File: src/rtl/ntt_pkg.sv
// Shared types and helpers for the iterative NTT core: FSM states,
// index bit-reversal and the butterfly pipeline depth.
package ntt_pkg;

   typedef enum logic [1:0] {
      IDLE    = 2'd0,
      LOAD    = 2'd1,
      COMPUTE = 2'd2,
      OUT     = 2'd3
   } state_t;

   localparam int BF_LAT = 2;

   function automatic int bitrev(input int idx, input int logn);
      int r;
      r = 0;
      for (int b = 0; b < 32; b++) begin
         if (b < logn) begin
            r = r | (((idx >> b) & 1) << (logn - 1 - b));
         end
      end
      return r;
   endfunction

endpackage

File: src/rtl/ntt_bf_pipe.sv
// Two-stage radix-2 DIT modular butterfly: t = b*w mod q, then a+t and a-t mod q.
// Operands a, b, w are expected to be already reduced below q.
module ntt_bf_pipe #(
   parameter int W = 8
) (
   input  logic         clk,
   input  logic         rst_n,
   input  logic         valid_i,
   input  logic [W-1:0] a_i,
   input  logic [W-1:0] b_i,
   input  logic [W-1:0] w_i,
   input  logic [W-1:0] q_i,
   output logic [W-1:0] a_o,
   output logic [W-1:0] b_o,
   output logic         valid_o
);

   logic [2*W-1:0] prod_s;
   logic [W-1:0]   t_d, a1_q, t_q, a_d, b_d;
   logic           v1_q;
   logic [W:0]     sum_s, dif_s;

   // Stage-1 twiddle product and stage-2 add/subtract; sums are < 2q so one correction suffices.
   always_comb begin
      prod_s = {{W{1'b0}}, b_i} * {{W{1'b0}}, w_i};
      t_d    = W'(prod_s % {{W{1'b0}}, q_i});
      sum_s  = {1'b0, a1_q} + {1'b0, t_q};
      dif_s  = {1'b0, a1_q} + {1'b0, q_i} - {1'b0, t_q};
      if (sum_s >= {1'b0, q_i}) begin
         a_d = W'(sum_s - {1'b0, q_i});
      end else begin
         a_d = W'(sum_s);
      end
      if (dif_s >= {1'b0, q_i}) begin
         b_d = W'(dif_s - {1'b0, q_i});
      end else begin
         b_d = W'(dif_s);
      end
   end

   // Pipeline registers for both stages.
   always_ff @(posedge clk or negedge rst_n) begin
      if (!rst_n) begin
         a1_q    <= {W{1'b0}};
         t_q     <= {W{1'b0}};
         v1_q    <= 1'b0;
         a_o     <= {W{1'b0}};
         b_o     <= {W{1'b0}};
         valid_o <= 1'b0;
      end else begin
         a1_q    <= a_i;
         t_q     <= t_d;
         v1_q    <= valid_i;
         a_o     <= a_d;
         b_o     <= b_d;
         valid_o <= v1_q;
      end
   end

endmodule

File: src/rtl/ntt_iter_core.sv
// Iterative N-point forward NTT over Z_q with streaming in/out and one reused butterfly.
// Define NTT_INTT_SCALE_EN to add output scaling by n_inv_i (one extra output latency cycle).
module ntt_iter_core #(
   parameter int N    = 8,
   parameter int W    = 8,
   parameter int LOGN = $clog2(N)
) (
   input  logic         clk,
   input  logic         rst_n,
   input  logic [W-1:0] mod_i,
   input  logic [W-1:0] omega_i,
`ifdef NTT_INTT_SCALE_EN
   input  logic         scale_en_i,
   input  logic [W-1:0] n_inv_i,
`endif
   input  logic         in_valid,
   output logic         in_ready,
   input  logic [W-1:0] in_data,
   output logic         out_valid,
   input  logic         out_ready,
   output logic [W-1:0] out_data,
   output logic         out_last,
   output logic         busy
);
   import ntt_pkg::*;

   localparam logic [LOGN:0] HALF_N   = (LOGN+1)'(N / 2);
   localparam logic [LOGN:0] LAST_CYC = HALF_N + (LOGN+1)'(BF_LAT - 1);

   function automatic logic [W-1:0] mulmod(input logic [W-1:0] a, input logic [W-1:0] b,
                                           input logic [W-1:0] q);
      logic [2*W-1:0] p;
      p = {{W{1'b0}}, a} * {{W{1'b0}}, b};
      return W'(p % {{W{1'b0}}, q});
   endfunction

   state_t          state_q;
   logic [W-1:0]    q_q, om_q, out_data_q;
   logic            in_ready_q, out_valid_q, out_last_q, busy_q, tw_run_q;
   logic [LOGN-1:0] in_cnt_q, tw_cnt_q, stage_q, k_q;
   logic [LOGN:0]   cyc_q;
   logic [LOGN-1:0] ad1_top_q, ad1_bot_q, wb_top_q, wb_bot_q;
   logic [W-1:0]    mem [N];
   logic [W-1:0]    tw  [N];
`ifdef NTT_INTT_SCALE_EN
   logic            sc_q;
   logic [W-1:0]    ninv_q;
`endif

   logic            accept_s, issue_s, bf_valid_s;
   logic [W-1:0]    ld_q_s, ld_data_s, rd_a_s, rd_b_s, rd_w_s, bf_a_s, bf_b_s, raw_s, res_s;
   logic [LOGN-1:0] ld_addr_s, half_s, bf_i_s, j_s, top_s, bot_s, twi_s, out_idx_s;

   // Input acceptance and butterfly addressing for the current COMPUTE slot.
   always_comb begin
      accept_s  = in_valid && in_ready_q;
      ld_q_s    = (state_q == IDLE) ? mod_i : q_q;
      ld_data_s = in_data % ld_q_s;
      ld_addr_s = LOGN'(bitrev(int'(in_cnt_q), LOGN));
      half_s    = LOGN'(1) << stage_q;
      bf_i_s    = cyc_q[LOGN-1:0];
      j_s       = bf_i_s & (half_s - LOGN'(1));
      top_s     = ((bf_i_s >> stage_q) << (stage_q + LOGN'(1))) | j_s;
      bot_s     = top_s | half_s;
      twi_s     = j_s << (LOGN'(LOGN - 1) - stage_q);
      issue_s   = (state_q == COMPUTE) && (cyc_q < HALF_N);
      rd_a_s    = mem[top_s];
      rd_b_s    = mem[bot_s];
      rd_w_s    = tw[twi_s];
   end

   ntt_bf_pipe #(.W(W)) u_bf (
      .clk     (clk),
      .rst_n   (rst_n),
      .valid_i (issue_s),
      .a_i     (rd_a_s),
      .b_i     (rd_b_s),
      .w_i     (rd_w_s),
      .q_i     (q_q),
      .a_o     (bf_a_s),
      .b_o     (bf_b_s),
      .valid_o (bf_valid_s)
   );

   // Next output word; forwards the final write-back that lands on the COMPUTE->OUT edge.
   always_comb begin
      if ((state_q == OUT) && out_valid_q) begin
         out_idx_s = k_q + LOGN'(1);
      end else begin
         out_idx_s = {LOGN{1'b0}};
      end
      if (bf_valid_s && (wb_top_q == out_idx_s)) begin
         raw_s = bf_a_s;
      end else if (bf_valid_s && (wb_bot_q == out_idx_s)) begin
         raw_s = bf_b_s;
      end else begin
         raw_s = mem[out_idx_s];
      end
`ifdef NTT_INTT_SCALE_EN
      if (sc_q) begin
         res_s = mulmod(raw_s, ninv_q, q_q);
      end else begin
         res_s = raw_s;
      end
`else
      res_s = raw_s;
`endif
   end

   // Coefficient RAM (input stream or butterfly write-back) and twiddle table build.
   always_ff @(posedge clk) begin
      if (accept_s) begin
         mem[ld_addr_s] <= ld_data_s;
      end else if (bf_valid_s) begin
         mem[wb_top_q] <= bf_a_s;
         mem[wb_bot_q] <= bf_b_s;
      end
      if (tw_run_q) begin
         tw[tw_cnt_q] <= (tw_cnt_q == {LOGN{1'b0}}) ? W'(1) :
                         mulmod(tw[tw_cnt_q - LOGN'(1)], om_q, q_q);
      end
   end

   // Butterfly addresses travel alongside the two pipeline stages.
   always_ff @(posedge clk or negedge rst_n) begin
      if (!rst_n) begin
         ad1_top_q <= {LOGN{1'b0}};
         ad1_bot_q <= {LOGN{1'b0}};
         wb_top_q  <= {LOGN{1'b0}};
         wb_bot_q  <= {LOGN{1'b0}};
      end else begin
         ad1_top_q <= top_s;
         ad1_bot_q <= bot_s;
         wb_top_q  <= ad1_top_q;
         wb_bot_q  <= ad1_bot_q;
      end
   end

   // Frame FSM with registered handshake outputs.
   always_ff @(posedge clk or negedge rst_n) begin
      if (!rst_n) begin
         state_q     <= IDLE;
         q_q         <= {W{1'b0}};
         om_q        <= {W{1'b0}};
         in_ready_q  <= 1'b0;
         out_valid_q <= 1'b0;
         out_data_q  <= {W{1'b0}};
         out_last_q  <= 1'b0;
         busy_q      <= 1'b0;
         tw_run_q    <= 1'b0;
         tw_cnt_q    <= {LOGN{1'b0}};
         in_cnt_q    <= {LOGN{1'b0}};
         stage_q     <= {LOGN{1'b0}};
         cyc_q       <= {(LOGN+1){1'b0}};
         k_q         <= {LOGN{1'b0}};
`ifdef NTT_INTT_SCALE_EN
         sc_q        <= 1'b0;
         ninv_q      <= {W{1'b0}};
`endif
      end else begin
         if (tw_run_q) begin
            tw_cnt_q <= tw_cnt_q + LOGN'(1);
            if (tw_cnt_q == LOGN'(N / 2 - 1)) begin
               tw_run_q <= 1'b0;
            end
         end
         case (state_q)
            IDLE: begin
               in_ready_q <= 1'b1;
               if (accept_s) begin
                  q_q      <= mod_i;
                  om_q     <= omega_i;
`ifdef NTT_INTT_SCALE_EN
                  sc_q     <= scale_en_i;
                  ninv_q   <= n_inv_i;
`endif
                  tw_run_q <= 1'b1;
                  tw_cnt_q <= {LOGN{1'b0}};
                  in_cnt_q <= LOGN'(1);
                  busy_q   <= 1'b1;
                  state_q  <= LOAD;
               end
            end
            LOAD: begin
               if (accept_s) begin
                  in_cnt_q <= in_cnt_q + LOGN'(1);
                  if (in_cnt_q == LOGN'(N - 1)) begin
                     in_ready_q <= 1'b0;
                     stage_q    <= {LOGN{1'b0}};
                     cyc_q      <= {(LOGN+1){1'b0}};
                     state_q    <= COMPUTE;
                  end
               end
            end
            COMPUTE: begin
               if (cyc_q == LAST_CYC) begin
                  cyc_q <= {(LOGN+1){1'b0}};
                  if (stage_q == LOGN'(LOGN - 1)) begin
                     k_q     <= {LOGN{1'b0}};
                     state_q <= OUT;
`ifndef NTT_INTT_SCALE_EN
                     out_valid_q <= 1'b1;
                     out_data_q  <= res_s;
                     out_last_q  <= (out_idx_s == LOGN'(N - 1));
`endif
                  end else begin
                     stage_q <= stage_q + LOGN'(1);
                  end
               end else begin
                  cyc_q <= cyc_q + (LOGN+1)'(1);
               end
            end
            OUT: begin
               if (!out_valid_q) begin
                  out_valid_q <= 1'b1;
                  out_data_q  <= res_s;
                  out_last_q  <= (out_idx_s == LOGN'(N - 1));
               end else if (out_ready) begin
                  if (k_q == LOGN'(N - 1)) begin
                     out_valid_q <= 1'b0;
                     out_data_q  <= {W{1'b0}};
                     out_last_q  <= 1'b0;
                     k_q         <= {LOGN{1'b0}};
                     busy_q      <= 1'b0;
                     in_ready_q  <= 1'b1;
                     state_q     <= IDLE;
                  end else begin
                     k_q        <= k_q + LOGN'(1);
                     out_data_q <= res_s;
                     out_last_q <= (out_idx_s == LOGN'(N - 1));
                  end
               end
            end
            default: begin
               state_q <= IDLE;
            end
         endcase
      end
   end

   assign in_ready  = in_ready_q;
   assign out_valid = out_valid_q;
   assign out_data  = out_data_q;
   assign out_last  = out_last_q;
   assign busy      = busy_q;

endmodule
File: config.mk
export PLATFORM = asap7
export DESIGN_NAME = ntt_iter_core
export DESIGN_NICKNAME = d
export VERILOG_FILES = /design/src/rtl/ntt_pkg.sv /design/src/rtl/ntt_bf_pipe.sv /design/src/rtl/ntt_iter_core.sv
export SDC_FILE = /design/constraint.sdc
export NUM_CORES = 1
export LEC_CHECK = 0
export BUFFER_PORTS_ARGS = -buffer_cell BUFx2_ASAP7_75t_R
export CORE_MARGIN = 1
export CORE_UTILIZATION = 40
export CORNER = BC
export CTS_CLUSTER_SIZE = 24
export DETAILED_ROUTE_END_ITERATION = 6
export PLACE_DENSITY = 0.61
export SKIP_CTS_REPAIR_TIMING = 1
export SLEW_MARGIN = 15
export SYNTH_ARGS = -nofsm -noshare
export SYNTH_HDL_FRONTEND = slang
export SYNTH_SLANG_ARGS = --single-unit
export TNS_END_PERCENT = 30
File: constraint.sdc
# times in ps, capacitances in fF
create_clock -name clk -period 3200 [get_ports clk]
set_input_delay 640 -clock clk [delete_from_list [all_inputs] [get_ports clk]]
set_output_delay 640 -clock clk [all_outputs]
set_load 5 [all_outputs]
==> impl_metrics.env, run 1 <==
export IMPL_status="complete, no violations"
export IMPL_synthTopCellsByCount="AO21x1, AND2x2, NOR2x1"
export IMPL_first_pass_iters=4
export IMPL_die_x_microns=40.3
export IMPL_wl_per_cell_microns=2.84
export IMPL_rsz0062_at_grt="no"
export IMPL_grt_max_degree=105
export IMPL_reg2regPathDepth=123
export IMPL_drt_initial_drc_count=1222
export IMPL_hold_viol=0
export IMPL_synthArstFlopShare_pct=42.1
export IMPL_maxSlewViolCount=0
export IMPL_ant_nets=0
export IMPL_worstPathArrival_ps=3156
export IMPL_grt_pass1_vias=40600
export IMPL_reg2reg_to="u_bf.t_q[7]"
export IMPL_hold_depth=1
export IMPL_place_area_sq_um=588
export IMPL_insertion_delay_ps=65
export IMPL_io_buffers=39
export IMPL_hpwlAfterDp_mm=11.0
export IMPL_drive_gt1_share_pct=37.9
export IMPL_ys_seq_area_share_pct=12.3
export IMPL_fin_util_pct=40.8
export IMPL_required_ps=3251
export IMPL_ys_top_cells_by_area="XNOR2x2, AO21x1, DFFHQNx1"
export IMPL_ys_warn_count=1
export IMPL_min_period_over_period_pct=97.1
export IMPL_tns_ps=0
export IMPL_cts_sinks=221
export IMPL_core_area_sq_mm=0.00146
export IMPL_crit_top_cell="FAx1"
export IMPL_maxCapViolations=0
export IMPL_hold_end="wb_top_q[0]"
export IMPL_min_path_type="reg -> reg"
export IMPL_cts_tree="built"
export IMPL_fin_cells=5245
export IMPL_synth_avg_cell_area_sq_um=0.119
export IMPL_drt_wl_total_mm=14.9
export IMPL_yosysTopAreaCell="XNOR2x2"
export IMPL_place_gp_congestion=0.598
export IMPL_fin_skew_ps=7.17
export IMPL_slew_limit_headroom_pct=23.6
export IMPL_ff2ff_setup_slack_ps=94
export IMPL_antenna_cells=0
export IMPL_start_util_pct=40.4
export IMPL_dp_cells=5205
export IMPL_crit_slowest_cell="FAx1"
export IMPL_syn_to_final_growth_pct=1.12
export IMPL_drc_errors=0
export IMPL_cts_buffers=13
export IMPL_viasPerCell=8.90
export IMPL_grt_pass1_wl_mm=22.5
export IMPL_startpoint_type="flip-flop"
export IMPL_slowest_delay_ps=67
export IMPL_die_area_sq_mm=0.00163
export IMPL_synth_top_area_share_pct=8.70
export IMPL_fin_crit_ps=3106
export IMPL_worst_r2r_startpoint="cyc_q[1]"
export IMPL_max_slew_worst_pin_slew_ps=245
export IMPL_netlist_instances=4957
export IMPL_clk_path_buf_depth=3
export IMPL_dieHeight_microns=40.3
export IMPL_cp_max_fo=28
export IMPL_cts_root_buf="BUFx8"
export IMPL_synth_seq_cells=221
export IMPL_hold_path_startpoint="ad1_top_q[0]"
export IMPL_yosysMostFrequentCell="AO21x1"
export IMPL_syn_area_sq_um=588
export IMPL_nFillCells=7279
export IMPL_num_io_pins=40
export IMPL_grt_remaining_overflow=0
export IMPL_htreeDepth=1
export IMPL_critPathKind="reg -> reg"
export IMPL_max_freq_mhz=322
export IMPL_crit_path_end_kind="flip-flop"
export IMPL_setup_viol=0
export IMPL_grt_total_usage_pct=10.6
export IMPL_synthDistinctLibCells=60
export IMPL_synth_ff_type="DFFHQNx1"
export IMPL_row_count=141
export IMPL_path_clk_slew_ps=18
export IMPL_stdcell_area_sq_um=595
export IMPL_via_count=46700
export IMPL_nets=5050
state kept, by name (all words and copies together) (netlist names), 4 cells and up:
register,flops
cyc_q,4
u_bf.a1_q,8
u_bf.a_o,8
out_data,8
om_q,8
mem,64
u_bf.b_o,8
tw,64
u_bf.t_q,8
q_q,8
worst max-delay path, delay by kind of cell (launching register included):
family                   cells  cell delay (ps)
flip-flops                   1               58
XOR/XNOR                    10              277
buffers and inverters       12              218
adder cells (fa/ha/maj)     22              637
AO/OA/AOI/OAI               48             1149
AND/OR/NAND/NOR             31              694
through the flow:
stage | setup WS, ps | hold slack, ps
CTS | 41.8 | 29.0
detailed placement | 46.5 | 31.3
global placement | 53.9 | 30.9
finish | 94.3 | 26.4
global route | 1.82 | 30.2
floorplan | 157 | 30.8
cell families after synthesis:
group	Yosys count	share of synthesized area (%)
adder cells (fa/ha/maj)	251	7.30
AND/OR/NAND/NOR	1930	30.7
XOR/XNOR	415	11.3
buffers and inverters	640	6.69
AO/OA/AOI/OAI	1499	31.6
other	1	0.00744
flip-flops	221	12.3
cells in the final DEF (no fill, tap or decap), types with 35 or more instances in the layout:
cell | netlist | layout
OA211x2 | 198 | 198
NAND3x1 | 42 | 42
BUFx3 | 26 | 83
MAJx2 | 114 | 114
AOI21x1 | 107 | 107
DFFASRHQNx1 | 93 | 93
NOR3x1 | 48 | 48
OAI21x1 | 109 | 109
OA21x2 | 205 | 205
AO221x1 | 79 | 79
AND4x1 | 96 | 96
AO31x2 | 37 | 37
OR2x2 | 161 | 161
DFFHQNx1 | 128 | 128
XOR2x2 | 84 | 84
AO211x2 | 62 | 62
OR3x1 | 220 | 220
OA31x2 | 35 | 35
AND2x2 | 371 | 371
INVx1 | 323 | 314
OR4x1 | 85 | 85
TIEHIx1 | 1 | 93
NAND2x1 | 324 | 324
XNOR2x2 | 319 | 319
FAx1 | 137 | 137
AND3x1 | 182 | 182
BUFx2 | 256 | 41
NOR2x1 | 329 | 329
AO21x1 | 430 | 428
AOI211x1 | 54 | 54
per-layer routing:
metal / global-route usage [%] / wire length [microns] / part of all wire, % / vias up
M1: - / - / - / 17200
M2: 26.0 / 5840 / 39 / 26700
M3: 22.7 / 7590 / 51 / 2719
M4: 1.33 / 1280 / 8.6 / 150
M5: 0.858 / 188 / 1.3 / 0
M6: 0 / 0 / 0 / 0
M7: 0 / 0 / 0 / -
area by class of cell:
cell class	count	area (sq um)	share of cell area, %
inverter	329	14.7	2.47
timing repair buffer	131	11.6	1.95
clock inverter	3	0.292	0.0490
sequential	221	72.6	12.2
tie	93	4.07	0.684
clock buffer	19	4.90	0.824
multi-input combinational	4096	476	80.1
tap	353	10.3	1.73
worst max path at each step:
stage,slack [ps],cells after the start,start,to
after floorplan,157,134,stage_q[1],u_bf.t_q[0]
after global placement,54,112,tw_cnt_q[1],tw[3][3]
after detailed placement,47,112,tw_cnt_q[1],tw[3][3]
after CTS,42,112,tw_cnt_q[1],tw[3][3]
after global routing,2,112,tw_cnt_q[1],tw[3][3]
final,94,123,cyc_q[1],u_bf.t_q[7]
Power of run 1 is not shown: default switching activity piles up to over one toggle a cycle in this logic, so the estimate is an artifact.
==> inputs of run 2 (changes only) <==
- CORE_MARGIN: 1 -> not set
- CTS_BUF_LIST: not set -> BUFx4_ASAP7_75t_R BUFx8_ASAP7_75t_R BUFx16f_ASAP7_75t_R
==> impl_metrics.env, run 2 (synthesis gave the netlist of run 1 again) <==
export IMPL_status="complete, no violations"
export IMPL_critPathLaunch="cyc_q[1]"
export IMPL_min_path_type="reg -> reg"
export IMPL_grt_total_usage_pct=10.6
export IMPL_drt_initial_drc_count=1206
export IMPL_grt_max_degree=105
export IMPL_via_count=46600
export IMPL_cts_sinks=221
export IMPL_route_m4_wl_mm=1.30
export IMPL_most_common_layout_cells="AO21x1, AND2x2, NOR2x1"
export IMPL_slew_limit_headroom_pct=23.2
export IMPL_fin_crit_ps=3109
export IMPL_io_buffers=39
export IMPL_maxSlewViolCount=0
export IMPL_reg2regPathDepth=123
export IMPL_critPathKind="reg -> reg"
export IMPL_num_io_pins=40
export IMPL_nets=5050
export IMPL_wl_per_cell_microns=2.84
export IMPL_first_pass_iters=4
export IMPL_core_area_sq_mm=0.00146
export IMPL_routed_top_layer="M5"
export IMPL_drive_gt1_share_pct=37.9
export IMPL_fin_skew_ps=7.25
export IMPL_dieHeight_microns=40.3
export IMPL_endpoint="u_bf.t_q[0]"
export IMPL_antenna_cells=0
export IMPL_cts_tree="built"
export IMPL_startpoint_type="flip-flop"
export IMPL_clk_path_buf_depth=3
export IMPL_hold_viol=0
export IMPL_path_clk_slew_ps=18
export IMPL_cts_buffers=13
export IMPL_drt_wl_total_mm=14.9
export IMPL_nFillCells=7278
export IMPL_ant_nets=0
export IMPL_crit_top_cell="FAx1"
export IMPL_grt_pass1_vias=40600
export IMPL_worst_r2r_startpoint="cyc_q[1]"
export IMPL_place_gp_congestion=0.598
export IMPL_required_ps=3249
export IMPL_slowest_delay_ps=67
export IMPL_max_freq_mhz=322
export IMPL_reg2reg_to="u_bf.t_q[0]"
export IMPL_grt_remaining_overflow=0
export IMPL_ff2ff_setup_slack_ps=91
export IMPL_setup_viol=0
export IMPL_htreeDepth=1
export IMPL_crit_slowest_cell="FAx1"
export IMPL_start_util_pct=40.4
export IMPL_maxCapViolations=0
export IMPL_cts_root_buf="BUFx8"
export IMPL_tns_ps=0
export IMPL_cp_max_fo=28
export IMPL_rsz0062_at_grt="no"
export IMPL_row_count=141
export IMPL_die_area_sq_mm=0.00163
export IMPL_reg_top3="mem (64), tw (64)"
export IMPL_crit_path_end_kind="flip-flop"
export IMPL_insertion_delay_ps=65
export IMPL_min_period_over_period_pct=97.2
export IMPL_worstPathArrival_ps=3159
export IMPL_die_x_microns=40.3
export IMPL_hold_depth=1
export IMPL_drc_errors=0
export IMPL_max_slew_worst_pin_slew_ps=246
export IMPL_hpwlAfterDp_mm=11.0
export IMPL_drt_m2_wl_mm=5.83
export IMPL_final_common_cell="AO21x1"
export IMPL_dr_wl_m3_mm=7.58
export IMPL_grt_pass1_wl_mm=22.5
export IMPL_viasPerCell=8.89
export IMPL_syn_to_final_growth_pct=1.06
==> run 2: cell count changes in the layout (fill, tap and decap cells not counted) <==
cell,delta
BUFx24,-1
BUFx8,+1
BUFx12,-2
INVx2,+2
BUFx4,+2
BUFx16f,+1
BUFx2,-2
BUFx4f,-1
==> run 2: critical path: cells and delay by family, from the launching register on <==
kind	cells	cell delay, ps
AO/OA/AOI/OAI	48	1166
XOR/XNOR	10	269
adder cells (fa/ha/maj)	20	589
buffers and inverters	12	217
flip-flops	1	58
AND/OR/NAND/NOR	33	733
==> run 2: final cells by class <==
cell class,instances,area [sq um],area share [%]
multi-input cells,4096,476,80.1
flip-flops and latches,221,72.6,12.2
inverters,329,14.7,2.47
repair buffers,131,11.6,1.95
well taps,353,10.3,1.73
clock buffers,17,4.43,0.746
tie cells,93,4.07,0.684
clock inverters,5,0.408,0.0687
==> run 2: worst min-delay path by stage <==
stage,start,endpoint,slack (ps)
floorplan,u_bf.v1_q,u_bf.valid_o,31
global placement,u_bf.v1_q,u_bf.valid_o,31
detailed placement,ad1_top_q[2],wb_top_q[2],31
CTS,ad1_top_q[0],wb_top_q[0],29
global route,ad1_bot_q[2],wb_bot_q[2],29
finish,ad1_top_q[0],wb_top_q[0],27
==> run 2: layer usage <==
layer,up-vias,GRT usage [%]
M7,-,0
M5,0,0.861
M4,170,1.33
M2,26600,26.0
M6,0,0
M1,17200,-
M3,2706,22.7
==> run 2: through the flow <==
step / setup slack (ps) / instances / hold slack (ps) / utilization (%) / instance area (sq um)
floorplan: 157 / 5049 / 30.8 / - / 592
global placement: 53.9 / 5205 / 30.9 / 40.3 / 588
detailed placement: 46.5 / 5205 / 31.3 / 40.3 / 588
CTS: 42.2 / 5227 / 28.9 / 40.7 / 593
global route: 2.28 / 5245 / 29.4 / 40.8 / 594
finish: 90.6 / 5245 / 26.7 / 40.8 / 594
Power of run 2 is left out for the same reason.
==> inputs of run 3 (changes only) <==
- CORE_ASPECT_RATIO: not set -> 1.4
- GPL_TIMING_DRIVEN: not set -> 0
==> impl_metrics.env, run 3 (synthesis gave the netlist of run 1 again) <==
export IMPL_path_clk_slew_ps=16
export IMPL_maxCapViolations=0
export IMPL_worstPathArrival_ps=3179
export IMPL_critPathKind="reg -> reg"
export IMPL_min_path_type="reg -> reg"
export IMPL_max_slew_worst_pin_slew_ps=199
export IMPL_die_area_sq_mm=0.00163
export IMPL_viasPerCell=8.48
export IMPL_required_ps=3243
export IMPL_drc_errors=0
export IMPL_grt_pass1_wl_mm=24.1
export IMPL_crit_path_end_kind="flip-flop"
export IMPL_cp_max_fo=10
export IMPL_place_area_sq_um=608
export IMPL_most_common_layout_cells="AO21x1, AND2x2, NOR2x1"
export IMPL_crit_slowest_cell="FAx1"
export IMPL_place_ws_ps=-132
export IMPL_fin_skew_ps=7.50
export IMPL_core_area_sq_mm=0.00146
export IMPL_nets=5356
export IMPL_grt_max_degree=45
export IMPL_startpoint_type="flip-flop"
export IMPL_first_pass_iters=4
export IMPL_setup_viol=0
export IMPL_hold_viol=0
export IMPL_slowest_delay_ps=46
export IMPL_stdcell_area_sq_um=623
export IMPL_die_x_microns=34.4
export IMPL_drt_initial_drc_count=1124
export IMPL_drt_wl_total_mm=16.5
export IMPL_syn_to_final_growth_pct=5.86
export IMPL_dieHeight_microns=47.4
export IMPL_cts_tree="built"
export IMPL_cts_root_buf="BUFx16f"
export IMPL_insertion_delay_ps=58
export IMPL_drive_gt1_share_pct=41.7
export IMPL_slew_limit_headroom_pct=37.7
export IMPL_max_freq_mhz=319
export IMPL_start_util_pct=40.3
export IMPL_worst_slack_ps=64.2
export IMPL_maxSlewViolCount=0
export IMPL_antenna_cells=0
export IMPL_io_buffers=39
export IMPL_fin_crit_ps=3136
export IMPL_grt_pass1_vias=41900
export IMPL_final_common_cell="AO21x1"
export IMPL_ff2ff_setup_slack_ps=64
export IMPL_cts_buffers=15
export IMPL_status="complete, no violations"
export IMPL_ant_nets=0
export IMPL_cts_sinks=221
export IMPL_hpwlAfterDp_mm=13.5
export IMPL_nFillCells=7639
export IMPL_num_io_pins=40
export IMPL_min_period_over_period_pct=98.0
export IMPL_htreeDepth=1
export IMPL_grt_total_usage_pct=11.6
export IMPL_place_gp_congestion=0.637
export IMPL_crit_top_cell="FAx1"
export IMPL_wl_per_cell_microns=2.94
export IMPL_reg_top3="mem (64), tw (64)"
export IMPL_multi_input_area_sq_um=477
export IMPL_grt_remaining_overflow=0
export IMPL_clk_path_buf_depth=3
export IMPL_row_count=167
export IMPL_regArea_sq_um=72.6
export IMPL_via_count=47700
run 3: changes by cell type in the layout (fill, tap and decap cells not counted), sizes merged:
cell and delta:
INV +3, CKINVDC +2, BUF +303
run 3: area by class of cell:
cell class	count	area share, %
clock inverter	10	0.225
buffer	310	4.06
tap	418	1.96
clock buffer	16	0.789
sequential	221	11.7
inverter	329	2.34
timing repair buffer	125	1.75
multi-input combinational	4096	76.6
tie	93	0.653
run 3: path summary, 6_finish.rpt:
path / to / depth (start not counted) / startpoint
min in group asynchronous: out_last / 1 / rst_n
max in group asynchronous: q_q[2] / 3 / rst_n
min reg2reg: wb_bot_q[0] / 1 / ad1_bot_q[0]
min: wb_bot_q[0] / 1 / ad1_bot_q[0]
max: u_bf.t_q[0] / 135 / stage_q[0]
max reg2reg: u_bf.t_q[0] / 135 / stage_q[0]
run 3: critical path: cells and delay by family (launching register included):
kind | cells | cell delay [ps]
compound gates | 49 | 1146
simple gates | 32 | 682
fa+ha+maj | 21 | 543
buf+inv | 23 | 407
xor+xnor | 10 | 251
flops | 1 | 42
run 3: layer usage:
metal	wire length [microns]	vias up	global-route usage, %
M2	5490	27300	23.3
M3	9640	2356	28.9
M1	-	17800	-
M6	6	2	0
M4	1030	225	1.11
M7	17	-	0.104
M5	350	8	1.56
run 3: per-stage QoR:
stage,util (%),hold WS [ps],std cells,setup TNS (ps)
finish,42.7,29.3,5618,0
global route,42.7,27.2,5618,-36.8
CTS,42.1,26.4,5534,-1079
detailed placement,41.7,31.4,5508,-990
global placement,41.6,30.9,5506,-899
floorplan,-,30.8,5049,0
Power of run 3 is left out for the same reason.
